--- src/rtl/bicubic_frame_sched.sv ---
// Frame scheduler: admits WIDTH x HEIGHT pixels into the bicubic core, adds sof/eol/eof and inter-line gaps.
// Optional backpressure counter enabled by defining BICUBIC_SCHED_STALL_CNT_EN.
module bicubic_frame_sched #(
    parameter int DATA_W   = 24,
    parameter int WIDTH    = 960,
    parameter int HEIGHT   = 540,
    parameter int LINE_GAP = 4
) (
    input  logic              clk,
    input  logic              rst_n,
    input  logic              start,
    input  logic              abort,
    input  logic              s_valid,
    input  logic [DATA_W-1:0] s_data,
    output logic              s_ready,
    output logic              m_valid,
    output logic [DATA_W-1:0] m_data,
    input  logic              m_ready,
    output logic              m_sof,
    output logic              m_eol,
    output logic              m_eof,
    output logic              busy,
    output logic              done,
    output logic [31:0]       stall_cnt
);

    localparam int XW = (WIDTH > 1) ? $clog2(WIDTH) : 1;
    localparam int YW = (HEIGHT > 1) ? $clog2(HEIGHT) : 1;
    localparam int GW = (LINE_GAP > 0) ? $clog2(LINE_GAP + 1) : 1;

    localparam logic [XW-1:0] X_LAST = XW'(WIDTH - 1);
    localparam logic [YW-1:0] Y_LAST = YW'(HEIGHT - 1);
    localparam logic [GW-1:0] G_LAST = GW'((LINE_GAP > 0) ? LINE_GAP - 1 : 0);

    typedef enum logic [1:0] {
        IDLE   = 2'd0,
        STREAM = 2'd1,
        GAP    = 2'd2,
        DONE   = 2'd3
    } state_t;

    state_t        state_q;
    logic [XW-1:0] x_cnt_q;
    logic [YW-1:0] y_cnt_q;
    logic [GW-1:0] gap_cnt_q;

    // Handshake valid/ready: a pixel moves only when m_valid and m_ready are both high
    // in the same cycle; abort suppresses both sides so nothing moves in that cycle.
    logic stream_on;
    logic hs;

    assign stream_on = (state_q == STREAM) & ~abort;
    assign m_valid   = stream_on & s_valid;
    assign s_ready   = stream_on & m_ready;
    assign m_data    = s_data;
    assign hs        = m_valid & m_ready;

    assign m_sof = m_valid & (x_cnt_q == '0) & (y_cnt_q == '0);
    assign m_eol = m_valid & (x_cnt_q == X_LAST);
    assign m_eof = m_eol & (y_cnt_q == Y_LAST);
    assign busy  = (state_q != IDLE);
    assign done  = (state_q == DONE);

    always_ff @(posedge clk or negedge rst_n) begin
        if (!rst_n) begin
            state_q   <= IDLE;
            x_cnt_q   <= '0;
            y_cnt_q   <= '0;
            gap_cnt_q <= '0;
        end else if (abort) begin
            state_q   <= IDLE;
            x_cnt_q   <= '0;
            y_cnt_q   <= '0;
            gap_cnt_q <= '0;
        end else begin
            case (state_q)
                IDLE: begin
                    if (start) begin
                        state_q <= STREAM;
                        x_cnt_q <= '0;
                        y_cnt_q <= '0;
                    end
                end
                STREAM: begin
                    if (hs) begin
                        if (x_cnt_q == X_LAST) begin
                            x_cnt_q <= '0;
                            if (y_cnt_q == Y_LAST) begin
                                y_cnt_q <= '0;
                                state_q <= DONE;
                            end else begin
                                y_cnt_q <= y_cnt_q + 1'b1;
                                state_q <= (LINE_GAP > 0) ? GAP : STREAM;
                            end
                        end else begin
                            x_cnt_q <= x_cnt_q + 1'b1;
                        end
                    end
                end
                GAP: begin
                    // Gap lasts LINE_GAP cycles so the core can drain its line buffers.
                    if (gap_cnt_q == G_LAST) begin
                        gap_cnt_q <= '0;
                        state_q   <= STREAM;
                    end else begin
                        gap_cnt_q <= gap_cnt_q + 1'b1;
                    end
                end
                DONE: begin
                    state_q <= IDLE;
                end
                default: begin
                    state_q <= IDLE;
                end
            endcase
        end
    end

`ifdef BICUBIC_SCHED_STALL_CNT_EN
    logic [31:0] stall_q;

    // Held outside STREAM so software can read the count after the frame completes.
    always_ff @(posedge clk or negedge rst_n) begin
        if (!rst_n) begin
            stall_q <= '0;
        end else if ((state_q == IDLE) && start && !abort) begin
            stall_q <= '0;
        end else if ((state_q == STREAM) && s_valid && !m_ready && (stall_q != 32'hFFFF_FFFF)) begin
            stall_q <= stall_q + 32'd1;
        end
    end

    assign stall_cnt = stall_q;
`else
    assign stall_cnt = 32'd0;
`endif

endmodule

--- config.mk ---
export PLATFORM = asap7
export DESIGN_NAME = bicubic_frame_sched
export DESIGN_NICKNAME = d
export VERILOG_FILES = /design/src/rtl/bicubic_frame_sched.sv
export SDC_FILE = /design/constraint.sdc
export NUM_CORES = 1
export LEC_CHECK = 0
export ABC_CLOCK_PERIOD_IN_PS = 310
export BUFFER_PORTS_ARGS = -buffer_cell BUFx2_ASAP7_75t_R
export CAP_MARGIN = 20
export CORE_MARGIN = 1.5
export CORE_UTILIZATION = 44
export CORNER = TC
export CTS_BUF_LIST = BUFx4_ASAP7_75t_R BUFx8_ASAP7_75t_R BUFx16f_ASAP7_75t_R
export CTS_CLUSTER_DIAMETER = 5
export DETAILED_ROUTE_END_ITERATION = 8
export PLACE_DENSITY = 0.88
export SLEW_MARGIN = 0
export SYNTH_ARGS = -nofsm -noshare
export SYNTH_HDL_FRONTEND = slang
export SYNTH_SLANG_ARGS = --single-unit
--- constraint.sdc ---
# times in ps, capacitances in fF
create_clock -name clk -period 310 [get_ports clk]
set_input_delay 15.5 -clock clk [delete_from_list [all_inputs] [get_ports clk]]
set_output_delay 15.5 -clock clk [all_outputs]
set_load 1 [all_outputs]
--- asap7_excerpts/config.mk ---
# Excerpt of asap7/config.mk
# The design's config.mk overrides what is set with ?=.
export DONT_USE_CELLS          = *x1p*_ASAP7* *xp*_ASAP7*
export DONT_USE_CELLS          += SDF* ICG*
export PLACE_DENSITY ?= 0.60
export MIN_ROUTING_LAYER       ?= M2
export MIN_CLK_ROUTING_LAYER   ?= M4
export MAX_ROUTING_LAYER       ?= M7
--- asap7_excerpts/tech.lef ---
# Excerpt of asap7/lef/asap7_tech_1x_201209.lef
LAYER M2
  TYPE ROUTING ;
  DIRECTION HORIZONTAL ;
  WIDTH 0.018 ;
  PITCH 0.045 0.036 ;
END M2
LAYER M3
  TYPE ROUTING ;
  DIRECTION VERTICAL ;
  PITCH 0.036 ;
  WIDTH 0.018 ;
END M3
LAYER M4
  TYPE ROUTING ;
  DIRECTION HORIZONTAL ;
  PITCH 0.048 ;
  WIDTH 0.024 ;
END M4
LAYER M5
  TYPE ROUTING ;
  DIRECTION VERTICAL ;
  PITCH 0.048 ;
  WIDTH 0.024 ;
END M5
LAYER M6
  TYPE ROUTING ;
  DIRECTION HORIZONTAL ;
  PITCH 0.064 ;
  WIDTH 0.032 ;
END M6
LAYER M7
  TYPE ROUTING ;
  DIRECTION VERTICAL ;
  PITCH 0.064 ;
  WIDTH 0.032 ;
  TYPE ROUTING ;
  DIRECTION VERTICAL ;
END M7
# Excerpt of asap7/lef/asap7sc7p5t_28_R_1x_220121a.lef
SITE asap7sc7p5t
  CLASS CORE ;
  SIZE 0.054 BY 0.270 ;
END asap7sc7p5t
--- asap7_excerpts/setRC.tcl ---
# Excerpt of asap7/setRC.tcl
# Resistance in kohm and capacitance in fF, per um of wire. Final timing uses extracted values instead.
set_layer_rc -layer M2 -resistance 4.62311E-02 -capacitance 1.84542E-01
set_layer_rc -layer M3 -resistance 3.63251E-02 -capacitance 1.53955E-01
set_layer_rc -layer M4 -resistance 2.03083E-02 -capacitance 1.89434E-01
set_layer_rc -layer M5 -resistance 1.93005E-02 -capacitance 1.71593E-01
set_layer_rc -layer M6 -resistance 1.18619E-02 -capacitance 1.76146E-01
set_layer_rc -layer M7 -resistance 1.25311E-02 -capacitance 1.47030E-01
set_wire_rc -signal -resistance 3.23151E-02 -capacitance 1.73323E-01
set_wire_rc -clock -resistance 5.13971E-02 -capacitance 1.44549E-01
--- asap7_excerpts/cells.lib ---
/* Parts of the Liberty data used for synthesis and timing (excerpt, values as in the source).
   Cells: for some kinds of gate, the type with the most total area after synthesis of run 1. It
   also covers part of the worst setup path after layout of run 1. Some of that path's arcs have
   their delay table, with only the index points near the path's slews and loads. Further tables are
   examples, with their first few index points only. All files have the units and conditions of the
   first. Everything else is left out. */
/* asap7/lib/NLDM/asap7sc7p5t_INVBUF_RVT_TT_nldm_220122.lib.gz */
library (asap7sc7p5t_INVBUF_RVT_TT_nldm_211120) {
  delay_model : table_lookup;
  capacitive_load_unit (1,ff);
  leakage_power_unit : "1pW";
  time_unit : "1ps";
  voltage_unit : "1V";
  nom_temperature : 25;
  nom_voltage : 0.7;
  operating_conditions (PVT_0P7V_25C) {
    process : 1;
    temperature : 25;
    voltage : 0.7;
  }
  lu_table_template (delay_template_7x7_x1) {
    variable_1 : input_net_transition;
    variable_2 : total_output_net_capacitance;
  }
  power_lut_template (power_template_7x7_x1) {
    variable_1 : input_transition_time;
    variable_2 : total_output_net_capacitance;
  }
  cell (BUFx2_ASAP7_75t_R) {
    area : 0.0729;
    leakage_power () {
      value : 136.426;
    }
    pin (Y) {
      direction : output;
      function : "A";
      timing () {
        related_pin : "A";
        timing_sense : positive_unate;
        timing_type : combinational;
        cell_rise (delay_template_7x7_x1) {
          index_1 ("5, 10, 20, 40");
          index_2 ("1.44, 2.88");
          values ( \
            "17.1391, 20.4947", \
            "18.9382, 22.2233", \
            "22.2077, 25.515", \
            "27.6291, 31.04" \
          );
        }
      }
      internal_power () {
        related_pin : "A";
        rise_power (power_template_7x7_x1) {
          index_1 ("5, 10");
          index_2 ("1.44, 2.88");
          values ( \
            "0.173793, 0.182104", \
            "0.170148, 0.177769" \
          );
        }
      }
    }
    pin (A) {
      direction : input;
      capacitance : 0.534279;
      rise_capacitance : 0.534279;
      fall_capacitance : 0.53423;
    }
  }
  cell (INVx1_ASAP7_75t_R) {
    area : 0.04374;
    pin (Y) {
      direction : output;
      function : "!A";
      timing () {
        related_pin : "A";
        timing_sense : negative_unate;
        timing_type : combinational;
        cell_rise (delay_template_7x7_x1) {
          index_1 ("10, 20, 40");
          index_2 ("1.44, 2.88");
          values ( \
            "11.6159, 17.3129", \
            "15.2686, 21.1646", \
            "20.6986, 28.2361" \
          );
        }
      }
    }
    pin (A) {
      direction : input;
      capacitance : 0.619928;
      rise_capacitance : 0.619928;
      fall_capacitance : 0.619647;
    }
  }
}
/* asap7/lib/NLDM/asap7sc7p5t_OA_RVT_TT_nldm_211120.lib.gz */
library (asap7sc7p5t_OA_RVT_TT_nldm_211120) {
  cell (OAI21x1_ASAP7_75t_R) {
    area : 0.11664;
    leakage_power () {
      value : 140.085;
    }
    pin (Y) {
      direction : output;
      function : "(!A1 * !A2) + (!B)";
    }
    pin (A1) {
      direction : input;
      capacitance : 1.1124;
      rise_capacitance : 1.1124;
      fall_capacitance : 1.09705;
    }
    pin (A2) {
      direction : input;
      capacitance : 0.952497;
      rise_capacitance : 0.952497;
      fall_capacitance : 0.952422;
    }
    pin (B) {
      direction : input;
      capacitance : 1.25069;
      rise_capacitance : 1.24855;
      fall_capacitance : 1.25069;
    }
  }
}
/* asap7/lib/NLDM/asap7sc7p5t_SEQ_RVT_TT_nldm_220123.lib */
library (asap7sc7p5t_SEQ_RVT_TT_nldm_220123) {
  lu_table_template (delay_template_7x7) {
    variable_1 : input_net_transition;
    variable_2 : total_output_net_capacitance;
  }
  power_lut_template (passive_power_template_7x1) {
    variable_1 : input_transition_time;
  }
  cell (DFFASRHQNx1_ASAP7_75t_R) {
    area : 0.37908;
    leakage_power () {
      value : 288.555;
    }
    pin (QN) {
      direction : output;
      function : "IQN";
      timing () {
        related_pin : "CLK";
        timing_sense : non_unate;
        timing_type : rising_edge;
        cell_fall (delay_template_7x7) {
          index_1 ("20, 40");
          index_2 ("0.72, 1.44, 2.88, 5.76");
          values ( \
            "57.3852, 63.2169, 72.3062, 85.7377", \
            "63.0432, 68.8819, 77.9739, 91.4094" \
          );
        }
      }
    }
    pin (CLK) {
      direction : input;
      capacitance : 0.462899;
      rise_capacitance : 0.462899;
      fall_capacitance : 0.461096;
      internal_power () {
        when : "(!D * !RESETN * !SETN * !QN)";
        rise_power (passive_power_template_7x1) {
          index_1 ("5, 10");
          values ( \
            "0.267014, 0.264108" \
          );
        }
      }
    }
    pin (D) {
      direction : input;
      capacitance : 0.561679;
      rise_capacitance : 0.561679;
      fall_capacitance : 0.558755;
    }
    pin (RESETN) {
      direction : input;
      capacitance : 0.73979;
      rise_capacitance : 0.73979;
      fall_capacitance : 0.737324;
    }
    pin (SETN) {
      direction : input;
      capacitance : 1.07945;
      rise_capacitance : 1.07724;
      fall_capacitance : 1.07945;
    }
    ff (IQN,IQNN) {
      clear : "!SETN";
      clocked_on : "CLK";
      next_state : "!D";
      preset : "!RESETN";
    }
  }
}
/* asap7/lib/NLDM/asap7sc7p5t_SIMPLE_RVT_TT_nldm_211120.lib.gz */
library (asap7sc7p5t_SIMPLE_RVT_TT_nldm_211120) {
  lu_table_template (delay_template_7x7_x1) {
    variable_1 : input_net_transition;
    variable_2 : total_output_net_capacitance;
  }
  cell (AND3x1_ASAP7_75t_R) {
    area : 0.08748;
    pin (Y) {
      direction : output;
      function : "(A * B * C)";
      timing () {
        related_pin : "B";
        timing_sense : positive_unate;
        timing_type : combinational;
        cell_rise (delay_template_7x7_x1) {
          index_1 ("20, 40");
          index_2 ("0.72, 1.44, 2.88");
          values ( \
            "26.3619, 30.0796, 36.5231", \
            "30.2558, 34.1009, 40.6426" \
          );
        }
      }
    }
    pin (A) {
      direction : input;
      capacitance : 0.589755;
      rise_capacitance : 0.589102;
      fall_capacitance : 0.589755;
    }
    pin (B) {
      direction : input;
      capacitance : 0.553015;
      rise_capacitance : 0.553015;
      fall_capacitance : 0.541101;
    }
    pin (C) {
      direction : input;
      capacitance : 0.55229;
      rise_capacitance : 0.55229;
      fall_capacitance : 0.539277;
    }
  }
  cell (OR5x1_ASAP7_75t_R) {
    area : 0.11664;
    pin (Y) {
      direction : output;
      function : "(A) + (B) + (C) + (D) + (E)";
      timing () {
        related_pin : "A";
        timing_sense : positive_unate;
        timing_type : combinational;
        cell_fall (delay_template_7x7_x1) {
          index_1 ("10, 20, 40");
          index_2 ("2.88, 5.76");
          values ( \
            "49.4016, 61.2732", \
            "51.4692, 63.3391", \
            "56.6735, 68.7139" \
          );
        }
      }
    }
    pin (A) {
      direction : input;
      capacitance : 0.516661;
      rise_capacitance : 0.516661;
      fall_capacitance : 0.515297;
    }
    pin (B) {
      direction : input;
      capacitance : 0.469667;
      rise_capacitance : 0.458156;
      fall_capacitance : 0.469667;
    }
    pin (C) {
      direction : input;
      capacitance : 0.468006;
      rise_capacitance : 0.456165;
      fall_capacitance : 0.468006;
    }
    pin (D) {
      direction : input;
      capacitance : 0.468636;
      rise_capacitance : 0.457041;
      fall_capacitance : 0.468636;
    }
    pin (E) {
      direction : input;
      capacitance : 0.505944;
      rise_capacitance : 0.493509;
      fall_capacitance : 0.505944;
    }
  }
}
# ---- Yosys cells after proc, flatten, opt, wreduce, memory -nomap -nowiden
# Cells that the tools add are included.
dict set report op_classes {
  addsub 3
  n_mul 0
  div 0
  magnitude_cmp 0
  eq_ne 10
  shifts 0
  mux 20
  bitwise 9
  n_reduce_logical 9
}
# op n
set ops {}
lappend ops {{2-to-1 mux 10 bit} 8}
lappend ops {{case mux 10 bit (2 select lines)} 2}
lappend ops {{adder 10 x 1 -> 10 bit, second input constant} 2}
lappend ops {{equality test 10 bit, second input constant} 2}
lappend ops {{zero test 10 bit} 2}
lappend ops {{2-to-1 mux 2 bit} 5}
lappend ops {{2-to-1 mux 3 bit} 3}
lappend ops {{!= test 3 bit, second input constant} 3}
lappend ops {{AND 1 bit} 8}
lappend ops {{case mux 2 bit (4 select lines)} 1}
lappend ops {{AND reduction 4 bit} 2}
lappend ops {{equality test 2 bit, second input constant} 2}
lappend ops {{nonzero test 2 bit} 2}
lappend ops {{adder 3 x 1 -> 3 bit, second input constant} 1}
lappend ops {{equality test 3 x 2 -> 1 bit, second input constant} 1}
lappend ops {{!= test 3 x 2 -> 1 bit, second input constant} 1}
lappend ops {{AND reduction 3 bit} 1}
lappend ops {{nonzero test 3 bit} 1}
lappend ops {{equality test 2 x 1 -> 1 bit, second input constant} 1}
lappend ops {{zero test 2 bit} 1}
lappend ops {{2-to-1 mux 1 bit} 1}
lappend ops {{inverter 1 bit} 1}
dict set report word_totals {
  ff_bits 25
  latchBits 0
  ramBits 0
  romBits 0
  in_bits 30
  out_inout_bits 63
  elab_cells 55
  mem_count 0
}

# ---- Longest topological paths before layout
# Gate-level depths: netlist of run 1.
dict set report depth {
  ltp_word 7
  depth_mapped 8
  depth_no_buf 5
}

# ---- Least setup slack after synthesis of run 1
# Ideal clock, no wire load.
dict set report synth_timing {
  kind {flip-flop to flip-flop}
  start {register x_cnt_q[0]}
  end {register y_cnt_q[8]}
  setup_ps 28.6
  t_arrival_ps 291.3
  required_ps 281.4
  path_slack_ps -9.9
  stages_incl_launch_ff 7
  n_path_buf 1
  synth_period_minus_slack_ps 319.9
  cell_sequence {DFFASRHQNx1 OR4x1 OR5x1 AO22x2 BUFx6f OR4x1 OAI21x1}
}
dict set report synth_between {
  elab_chain_cells 3
}
# item line
set synth_rtl {}
lappend synth_rtl {{from (decl)} 43} ;# logic [XW-1:0] x_cnt_q;
lappend synth_rtl {{from (signal assigned)} 96} ;# x_cnt_q <= x_cnt_q + 1'b1;
lappend synth_rtl {{equality test 10 bit} 86} ;# if (x_cnt_q == X_LAST) begin
lappend synth_rtl {{!= test 3 x 2 -> 1 bit (no source line)} n/a}
lappend synth_rtl {{AND reduction 4 bit (no source line)} n/a}
lappend synth_rtl {{to (signal assigned)} 92} ;# y_cnt_q <= y_cnt_q + 1'b1;
lappend synth_rtl {{to (decl)} 44} ;# logic [YW-1:0] y_cnt_q;
# Every way passes these cells.
# A chain may end at the register's enable or synchronous reset.

# ---- Final worst setup path of run 1
dict set report layout_timing {
  start {register x_cnt_q[3]}
  end {output port m_eof}
}
dict set report layout_between {
  elab_chain_cells 3
}
# item line
set layout_rtl {}
lappend layout_rtl {{equality test 10 bit} 59} ;# assign m_eol = m_valid & (x_cnt_q == X_LAST);
lappend layout_rtl {{AND 1 bit} 59}
lappend layout_rtl {{AND 1 bit} 60} ;# assign m_eof = m_eol & (y_cnt_q == Y_LAST);
lappend layout_rtl {{to (decl)} 21} ;# output logic m_eof,
# Every way passes these cells.

# ---- The excerpt's cells in the synthesized netlist of run 1
# cell_type n total_area_um2
set synth_cell_usage {}
lappend synth_cell_usage {DFFASRHQNx1 25 9.477}
lappend synth_cell_usage {BUFx2 62 4.520}
lappend synth_cell_usage {OAI21x1 17 1.983}
lappend synth_cell_usage {AND3x1 6 0.525}
lappend synth_cell_usage {INVx1 10 0.437}
lappend synth_cell_usage {OR5x1 2 0.233}
lappend synth_cell_usage {{types not in the excerpt (26)} 91 9.346}
lappend synth_cell_usage {total 213 26.521}

# ---- Slew, load and delay along the final worst setup path of run 1
# Extracted parasitics: loads include the wires, and delays are computed at the effective capacitance, not at the whole load.
dict set report layout_launch {
  kind {flip-flop to output port}
  launch_clock_arrival_ps 52.5
}
# cell_type pins edge_in_out input_wire_delay_ps input_slew_ps load_fF arc_delay_ps
set layout_path_arcs {}
lappend layout_path_arcs {DFFASRHQNx1 CLK->QN rise->fall 0.0 25.1 2.33 70.2}
lappend layout_path_arcs {OR4x1 D->Y fall->fall 0.2 34.9 1.33 45.5}
lappend layout_path_arcs {OR5x1 A->Y fall->fall 0.1 18.5 3.05 51.7}
lappend layout_path_arcs {INVx1 A->Y fall->rise 0.1 33.7 1.49 19.2}
lappend layout_path_arcs {AND3x1 B->Y rise->rise 0.1 22.0 0.55 25.8}
lappend layout_path_arcs {BUFx2 A->Y rise->rise 0.0 11.8 1.23 19.0}
dict set report layout_capture {
  t_arrival_ps 284.7
  required_ps 294.5
  path_slack_ps 9.8
}

==> results of run 1 <==
[registers in the layout, summed over array words and instances (netlist names)]
register,count
state_q,2
y_cnt_q,10
gap_cnt_q,3
x_cnt_q,10
[path summary, 6_finish.rpt]
path / cells after the start / end / slack (ps)
max: 5 / m_eof / 10
min: 3 / y_cnt_q[2] / 5
max reg2reg: 5 / y_cnt_q[4] / 13
min reg2reg: 1 / y_cnt_q[8] / 67
max in group asynchronous: 3 / x_cnt_q[8] / 277
min in group clk: 5 / state_q[1] / 13
[cell usage after synthesis, types with 2 or more instances]
master,count,area share (%)
AND2x2,9,3.0
AND3x1,6,2.0
AND4x1,5,1.9
AND5x1,2,0.88
AO21x1,10,3.3
AOI21x1,3,1.3
BUFx2,62,17
BUFx3,2,0.66
DFFASRHQNx1,25,36
INVx1,10,1.6
NAND2x1,8,2.6
NOR2x1,4,1.3
OA211x2,5,2.2
OA21x2,8,3.1
OAI21x1,17,7.5
OR2x2,9,3.0
OR3x1,6,2.0
OR4x1,6,2.3
OR5x1,2,0.88
XOR2x2,2,1.2
[stage by stage]
step	cell area (um2)	TNS (ps)
after floorplan	28.9	-1.32
after global placement	28.0	0
after detailed placement	28.0	0
after CTS	28.6	0
after global routing	28.9	0
final	28.9	0
[critical path: cells and delay by family, from the launching register on]
family | cells | cell delay (ps)
and+or+nand+nor | 3 | 123
DFF | 1 | 70
buffers and inverters | 2 | 38
[what timing repair did]
item,in CTS,in global routing
setup endpoints to repair,2,1
hold endpoints to repair,25,0
setup buffers,1,3
hold buffers,2,0
[per-layer routing]
layer  up-vias  share of wire (%)
M1         667                  -
M2         948                 37
M3         112                 45
M4          69                 13
M5           6                5.3
M6           0                  0
M7           -                  0
[layout make-up]
cell class | instances | area [um2]
timing repair buffer | 33 | 2.74
fill | 326 | 29.5
sequential | 25 | 9.48
tap | 56 | 1.63
inverter | 10 | 0.437
multi-input combinational | 111 | 11.7
tie | 57 | 2.49
clock buffer | 4 | 0.408
[power by group]
group          internal (mW)  switching (mW)  total, mW
clock                 0.0233          0.0278     0.0512
sequential            0.0845          0.0148     0.0993
combinational         0.0815          0.0904      0.172
total                  0.189           0.133      0.322
[cells by family after synthesis]
kind of cell / synth area share (%)
other cells: 0.330
simple gates: 21.1
buf+inv: 19.9
xor+xnor: 1.81
flops: 35.7
compound gates: 21.2
==> results.yml, run 1 <==
outcome:
  outcome: "complete, no violations"
power:
  p_leak_nw: 21.0
  power_mw: 0.322
  power_density_mw_per_mm2: 11200
  irDropWorstVdd_uv: 3210
synthesis:
  ys_warn_count: 1
  synth-seq-cells: 25
  avgSynthCellArea_um2: 0.125
  synth_cells: 213
  async_reset_ff_share_pct: 100
  ys_seq_area_share_pct: 35.7
  ys_types: 32
  synth_area_um2: 26.5
  ys_dominant_reg_cell: "DFFASRHQNx1"
cts:
  cts_buffers: 3
  cts_htree_levels: 1
  clock_latency_ps: 54
  cts-root-buf: "BUFx4"
  clk_path_buf_depth: 2
  cts.sinks: 25
  cts_resized: 0
  path_clk_slew_ps: 26
  cts_tree: "done"
sta:
  finalCritPeriodShare_pct: 96.8
  final-setup-viol-count: 0
  finClkSkew_ps: 3.15
  hold_viol_final: 0
  min_period_ps: 300
  setup_ws_ps: 9.79
  slew_viol_final: 0
  slew_headroom_pct: 65.6
  rsz0062_at_grt: "no"
  max_freq_mhz: 3330
  worst_pin_slew_ps: 110
  holdWs_ps: 5.20
grt:
  gr-usage-m3_pct: 9.26
  grt_use_m4_pct: 2.35
  grt_pass1_wl_um: 779
  grt.overflow.total: 0
  grt_busiest_layer: "M2"
  grtUsagem2_pct: 12.1
  grt_usage_pct: 5.23
  grt_start_max_net_pins: 26
  grt_pass1_vias: 1651
route:
  wl_um: 487
  dr_wl_m3_um: 218
  routed-wl-m4_um: 61
  drtPass1Iterations: 4
  drt_iter0_drc: 43
  wl_per_cell_um: 1.65
  dr_total_vias: 1802
  drc: 0
  viasPerCell: 6.09
  ant_nets: 0
  m2_length_um: 180
cells_and_area:
  mostFrequentLayoutCells: "TIELOx1, DFFASRHQNx1, TIEHIx1, BUFx3, OAI21x1"
  instances_no_fill: 296
  layout_commonest_cell: "TIELOx1"
  num_antenna_cells: 0
  layout-drive-gt1-share_pct: 31.3
  layout.nets: 271
  area_delta_synth_final_pct: 8.85
  post-route-util_pct: 49.5
setup_path:
  worstPathCellList: "OR4x1 -> OR5x1 -> INVx1 -> AND3x1 -> BUFx2"
  cp.required_ps: 295
  crit_arrival_ps: 285
  critical_path_class: "flop to primary output"
  worstPathMaxFanout: 4
  r2r_start: "x_cnt_q[3]"
  end_kind: "primary output"
  crit_slowest_cell: "DFFASRHQNx1"
  startpoint: "x_cnt_q[3]"
  setup.worst_path.start_class: "flop"
  max_stage_delay_ps: 70
die:
  core_area_um2: 58.4
  io_pins: 93
  die_w_um: 10.8
  start_util_pct: 45.4
  die_area_um2: 116
  die_h_um: 10.8
  rows: 28
place:
  routabilityCongestion: 0.513
  placed_cells: 286
  place_ws_ps: 17.5
  dp_hpwl_um: 387
  numPortBuffers: 12
flow_run:
  cap_viol_max_count: 0
worst_hold_path:
  hold_class: "input pin to asynchronous set/reset pin"
(Power assumes the default switching activity.)
==> inputs of run 2 (changes only) <==
--- a/config.mk
+++ b/config.mk
@@ -5,11 +5,12 @@
 export SDC_FILE = /design/constraint.sdc
 export NUM_CORES = 1
 export LEC_CHECK = 0
+export ABC_AREA = 1
 export ABC_CLOCK_PERIOD_IN_PS = 310
 export BUFFER_PORTS_ARGS = -buffer_cell BUFx2_ASAP7_75t_R
 export CAP_MARGIN = 20
 export CORE_MARGIN = 1.5
-export CORE_UTILIZATION = 44
+export CORE_UTILIZATION = 46
 export CORNER = TC
 export CTS_BUF_LIST = BUFx4_ASAP7_75t_R BUFx8_ASAP7_75t_R BUFx16f_ASAP7_75t_R
 export CTS_CLUSTER_DIAMETER = 5
==> run 2 against run 1 <==
Clock power is 2% higher. Combinational power is 9% lower. First-iteration DRC count is 42% lower. Synthesized cell count is 27% higher. Final cell count is 19% higher. Largest power group unchanged. Worst setup slack worse by 0.48 ps. Register-to-register slack better by 8 ps. Clock skew is 0.15 ps higher. Via count is 15% higher. Routed wire length is 9.2% higher. Sequential share of layout area is 4.6 points lower.
==> results.yml, run 2 <==
sta:
  max_freq_mhz: 3330
  finClkSkew_ps: 3.30
  slew_viol_final: 0
  final-setup-viol-count: 0
  slew_headroom_pct: 64.6
  rsz0062_at_grt: "no"
  setup-tns-final_ps: 0
  min_period_ps: 301
  finalCritPeriodShare_pct: 97.0
  hold_viol_final: 0
  worst_pin_slew_ps: 113
cells_and_area:
  seqCellArea_um2: 9.48
  top_regs: "x_cnt_q (10), y_cnt_q (10), gap_cnt_q (3)"
  instances_no_fill: 353
  area_delta_synth_final_pct: 5.94
  fillers: 347
  layout.nets: 324
  layout_commonest_cell: "NAND2x1"
  num_antenna_cells: 0
  layout-drive-gt1-share_pct: 19.1
  mostFrequentLayoutCells: "NAND2x1, TIELOx1, NOR2x1, OAI21x1"
  multi_input_area_um2: 16.2
die:
  io_pins: 93
  die_h_um: 11.3
  die_w_um: 11.3
  core_area_um2: 66.9
  rows: 30
  die_area_um2: 128
  start_util_pct: 47.3
grt:
  grt_pass1_wl_um: 863
  grtUsagem2_pct: 10.6
  grt_usage_pct: 5.24
  grt.overflow.total: 0
  grt_start_max_net_pins: 26
  grt_busiest_layer: "M3"
  grt_pass1_vias: 1974
  gr-usage-m3_pct: 11.1
  grt_use_m4_pct: 1.89
setup_path:
  max_stage_delay_ps: 81
  critical_path_class: "flop to primary output"
  worstPathMaxFanout: 6
  crit_family: "simple AND/OR/NAND/NOR gates"
  cp.required_ps: 295
  crit_buf_inv: 2
  crit_arrival_ps: 285
  crit_top_cell: "AND3x1"
  setup.worst_path.start_class: "flop"
  worstPathCellList: "INVx1 -> NOR2x1 -> AND3x1 -> AND2x2 -> AND3x1 -> BUFx2"
  end_kind: "primary output"
  crit_slowest_cell: "DFFASRHQNx1"
cts:
  cts_buffers: 3
  cts_tree: "done"
  clk_path_buf_depth: 2
  clock_latency_ps: 54
  path_clk_slew_ps: 26
  cts_resized: 0
  cts_htree_levels: 1
  cts.sinks: 25
  cts-root-buf: "BUFx4"
power:
  seq_power_share_pct: 28.4
  p_leak_nw: 23.8
  power_frac_clock_pct: 17.9
  combPwrFrac_pct: 53.7
  intPower_mw: 0.151
  p_sw_share_pct: 48.1
  irDropWorstVdd_uv: 2600
  power_density_mw_per_mm2: 8680
  switchingPower_mw: 0.140
synthesis:
  async_reset_ff_share_pct: 100
  ys_dominant_reg_cell: "DFFASRHQNx1"
  post-synth-top-count-cell: "BUFx2"
  ys_types: 26
  ys_seq_area_share_pct: 29.9
  ys_warn_count: 1
  yosys-top-cells-count: "BUFx2, NAND2x1, NOR2x1"
  synth_area_leaders: "DFFASRHQNx1, BUFx2, OAI21x1"
  synth_cells: 270
  yosys.area.top_type: "DFFASRHQNx1"
  synth-seq-cells: 25
  avgSynthCellArea_um2: 0.117
  netlist.area_leader.share_pct: 29.9
  synth_area_um2: 31.7
worst_hold_path:
  hold_class: "input pin to asynchronous set/reset pin"
route:
  dr_total_vias: 2074
  ant_nets: 0
  wl_um: 532
  wl_per_cell_um: 1.51
  viasPerCell: 5.88
  routed-wl-m4_um: 55
  drc: 0
  dr_wl_m3_um: 267
  drtPass1Iterations: 2
  drt_iter0_drc: 25
  m2_length_um: 182
place:
  placed_cells: 342
  dp_hpwl_um: 437
  routabilityCongestion: 0.527
  numPortBuffers: 12
flow_run:
  cap_viol_max_count: 0
outcome:
  outcome: "complete, no violations"
==> run 2: metal layers <==
metal  up-vias  share of wire (%)
M5           6                4.9
M6           0               0.19
M4          59                 10
M1         789                  -
M3         128                 50
M7           -                  0
M2        1092                 34
==> run 2: cells by family (layout without fill, tap and decap cells) <==
family	Yosys count	after routing	share of synthesized area [%]
simple gates	98	98	29.4
compound gates	52	52	18.2
flops	25	25	29.9
xor+xnor	7	7	3.54
buf+inv	86	54	18.7
other cells	2	57	0.276
==> run 2: tightest hold or removal path, delay by kind of cell <==
kind     cells  cell delay, ps
buf+inv      3              82
==> run 2: cell type report <==
cell class	count	area share, %
Clock buffer	4	1.22
Sequential cell	25	28.2
Inverter	23	3.13
Tie cell	57	7.43
Tap cell	60	5.21
Timing Repair Buffer	27	6.56
Multi-Input combinational cell	157	48.2
==> run 2: metrics by stage <==
step | hold WS, ps | util (%) | worst slack, ps | cell area (um2) | power, mW
floorplan | -5.66 | - | 36.6 | 34.1 | 0.230
global placement | 31.0 | 48.7 | 32.0 | 32.6 | 0.230
detailed placement | 31.0 | 48.7 | 25.5 | 32.6 | 0.233
CTS | 5.96 | 49.6 | 0.284 | 33.2 | 0.284
global route | 4.69 | 50.2 | 0.947 | 33.6 | 0.303
finish | 5.53 | 50.2 | 9.31 | 33.6 | 0.291
==> run 2: power by group through the flow <==
stage	Sequential, mW	Clock (mW)	Combinational [mW]
6_report	0.0828	0.0520	0.157
5_1_grt	0.0835	0.0552	0.165
4_1_cts	0.0836	0.0528	0.148
3_5_place_dp	0.0857	0	0.147
3_3_place_gp	0.0852	0	0.145
2_1_floorplan	0.0812	0	0.149
==> run 2: final timing paths <==
path	from	end	slack (ps)	depth (start not counted)
setup / recovery	state_q[1]	m_eof	9	6
hold / removal	rst_n	gap_cnt_q[1]	6	3
setup reg to reg	state_q[1]	x_cnt_q[7]	21	8
hold reg to reg	gap_cnt_q[1]	gap_cnt_q[1]	60	1
max in group asynchronous	rst_n	x_cnt_q[5]	276	3
min in group clk	abort	gap_cnt_q[0]	8	4
==> run 2: timing repair <==
item / CTS / global route
hold buffers: 3 / 0
endpoints found under the setup margin: 0 / 1
hold endpoints to repair: 28 / 0
setup buffers: 0 / 4
==> inputs of run 3 (changes only) <==
--- a/config.mk
+++ b/config.mk
@@ -6,16 +6,16 @@
 export NUM_CORES = 1
 export LEC_CHECK = 0
 export ABC_AREA = 1
-export ABC_CLOCK_PERIOD_IN_PS = 310
+export ABC_CLOCK_PERIOD_IN_PS = 370
 export BUFFER_PORTS_ARGS = -buffer_cell BUFx2_ASAP7_75t_R
 export CAP_MARGIN = 20
 export CORE_MARGIN = 1.5
-export CORE_UTILIZATION = 46
+export CORE_UTILIZATION = 55
 export CORNER = TC
 export CTS_BUF_LIST = BUFx4_ASAP7_75t_R BUFx8_ASAP7_75t_R BUFx16f_ASAP7_75t_R
 export CTS_CLUSTER_DIAMETER = 5
 export DETAILED_ROUTE_END_ITERATION = 8
-export PLACE_DENSITY = 0.88
+export PLACE_DENSITY = 0.95
 export SLEW_MARGIN = 0
 export SYNTH_ARGS = -nofsm -noshare
 export SYNTH_HDL_FRONTEND = slang
==> constraint.sdc (replaced) <==
# times in ps, capacitances in fF
create_clock -name clk -period 370 [get_ports clk]
set_input_delay 18.5 -clock clk [delete_from_list [all_inputs] [get_ports clk]]
set_output_delay 18.5 -clock clk [all_outputs]
set_load 1 [all_outputs]
==> run 3 against run 2 <==
Final cell count fell by 4.5%. Critical endpoint unchanged. Clock power shrank 17%. Flip-flop and latch count unchanged. Largest power group unchanged.
==> results.yml, run 3 (synthesis results as in run 2) <==
outcome:
  outcome: "complete, no violations"
die:
  die_w_um: 10.6
  die_h_um: 10.6
  start_util_pct: 57.5
  io_pins: 93
  die_area_um2: 112
  core_area_um2: 55.1
  rows: 27
power:
  power_mw: 0.230
  power_density_mw_per_mm2: 7100
  p_leak_nw: 22.1
  irDropWorstVdd_uv: 2470
cells_and_area:
  multi_input_area_um2: 16.2
  layout-drive-gt1-share_pct: 16.3
  num_antenna_cells: 0
  layout_commonest_cell: "NAND2x1"
  top_regs: "x_cnt_q (10), y_cnt_q (10), gap_cnt_q (3)"
  fillers: 300
  area_delta_synth_final_pct: 2.44
  mostFrequentLayoutCells: "NAND2x1, TIELOx1, NOR2x1, OAI21x1"
  seqCellArea_um2: 9.48
  instances_no_fill: 337
  layout.nets: 314
setup_path:
  crit_arrival_ps: 298
  worstPathCellList: "INVx1 -> NOR2x1 -> AND3x1 -> AND2x2 -> AND3x1 -> BUFx2"
  max_stage_delay_ps: 87
  cp.required_ps: 352
  setup.worst_path.start_class: "flop"
  crit_top_cell: "AND3x1"
  critical_path_class: "flop to primary output"
  worstPathMaxFanout: 6
  end_kind: "primary output"
  crit_slowest_cell: "DFFASRHQNx1"
cts:
  cts_tree: "done"
  cts_htree_levels: 1
  path_clk_slew_ps: 26
  clock_latency_ps: 54
  cts_buffers: 3
  cts-root-buf: "BUFx4"
  cts_resized: 0
  clk_path_buf_depth: 2
  postCtsSetupBuffers: 0
  cts.sinks: 25
route:
  drt_iter0_drc: 21
  drc: 0
  drtPass1Iterations: 2
  viasPerCell: 6.13
  wl_per_cell_um: 1.61
  ant_nets: 0
  wl_um: 544
  dr_total_vias: 2066
grt:
  grt_start_max_net_pins: 26
  grt_pass1_wl_um: 893
  grt.overflow.total: 0
  grt_pass1_vias: 2014
  grt_usage_pct: 5.93
place:
  routabilityCongestion: 0.546
  numPortBuffers: 12
  dp_hpwl_um: 443
  placed_cells: 330
sta:
  finClkSkew_ps: 2.95
  slew_viol_final: 0
  min_period_ps: 317
  setup-tns-final_ps: 0
  rsz0062_at_grt: "no"
  finalCritPeriodShare_pct: 85.6
  worst_pin_slew_ps: 133
  final-setup-viol-count: 0
  slew_headroom_pct: 58.3
  hold_viol_final: 0
  max_freq_mhz: 3160
  holdWs_ps: 8.25
worst_hold_path:
  hold_class: "input pin to asynchronous set/reset pin"
flow_run:
  cap_viol_max_count: 0
-- run 3: cell count changes in the layout (fill, tap and decap cells not counted) --
cell	previous run	this run
BUFx3	11	2
BUFx6f	1	0
-- run 3: metal layers --
layer	up-vias	wire [um]	GRT usage, %	share of wire [%]
M1	769	-	-	-
M5	12	32	2.05	5.9
M7	-	0	0	0
M3	136	272	12.6	50
M2	1085	188	12.1	35
M4	64	49	1.59	9.0
M6	0	1	0.347	0.18
-- run 3: through the flow --
stage / cell area [um2] / util, % / setup WS (ps)
final: 32.5 / 58.9 / 53.4
after CTS: 32.5 / 58.9 / 52.5
after floorplan: 34.1 / - / 96.6
after global routing: 32.5 / 58.9 / 42.7
after detailed placement: 31.8 / 57.8 / 59.0
after global placement: 31.8 / 57.8 / 66.6
-- run 3: final timing paths --
check | start | cells past startpoint | end | slack, ps
worst max-delay path | state_q[1] | 6 | m_eof | 53
worst min-delay path | rst_n | 3 | y_cnt_q[7] | 8
worst max register to register | x_cnt_q[0] | 6 | x_cnt_q[7] | 58
worst min register to register | gap_cnt_q[2] | 1 | gap_cnt_q[2] | 60
max in group asynchronous | rst_n | 3 | x_cnt_q[5] | 334
min in group clk | abort | 4 | gap_cnt_q[0] | 9
-- run 3: where the power goes --
group          leakage (nW)  internal, mW  switching [mW]  total, mW
Combinational          18.0        0.0367          0.0788      0.116
Clock                 0.477        0.0196          0.0238     0.0434
Sequential             3.58        0.0588          0.0128     0.0716
Total                  22.1         0.115           0.115      0.230
-- run 3: critical path, delay by kind of cell, from the launching register on --
family / cells / cell delay (ps)
AND/OR/NAND/NOR: 4 / 112
buffers and inverters: 2 / 44
flip-flops: 1 / 87
-- run 3: cell type report --
cell class | instances | share of cell area, %
repair buffers | 17 | 3.91
well taps | 54 | 4.85
multi-input cells | 157 | 49.9
clock buffers | 4 | 1.26
flip-flops and latches | 25 | 29.2
inverters | 23 | 3.23
tie cells | 57 | 7.68
-- run 3: what timing repair did --
item	CTS	global route
hold endpoints to repair	27	0
hold buffers	3	0
setup endpoints to repair	0	0
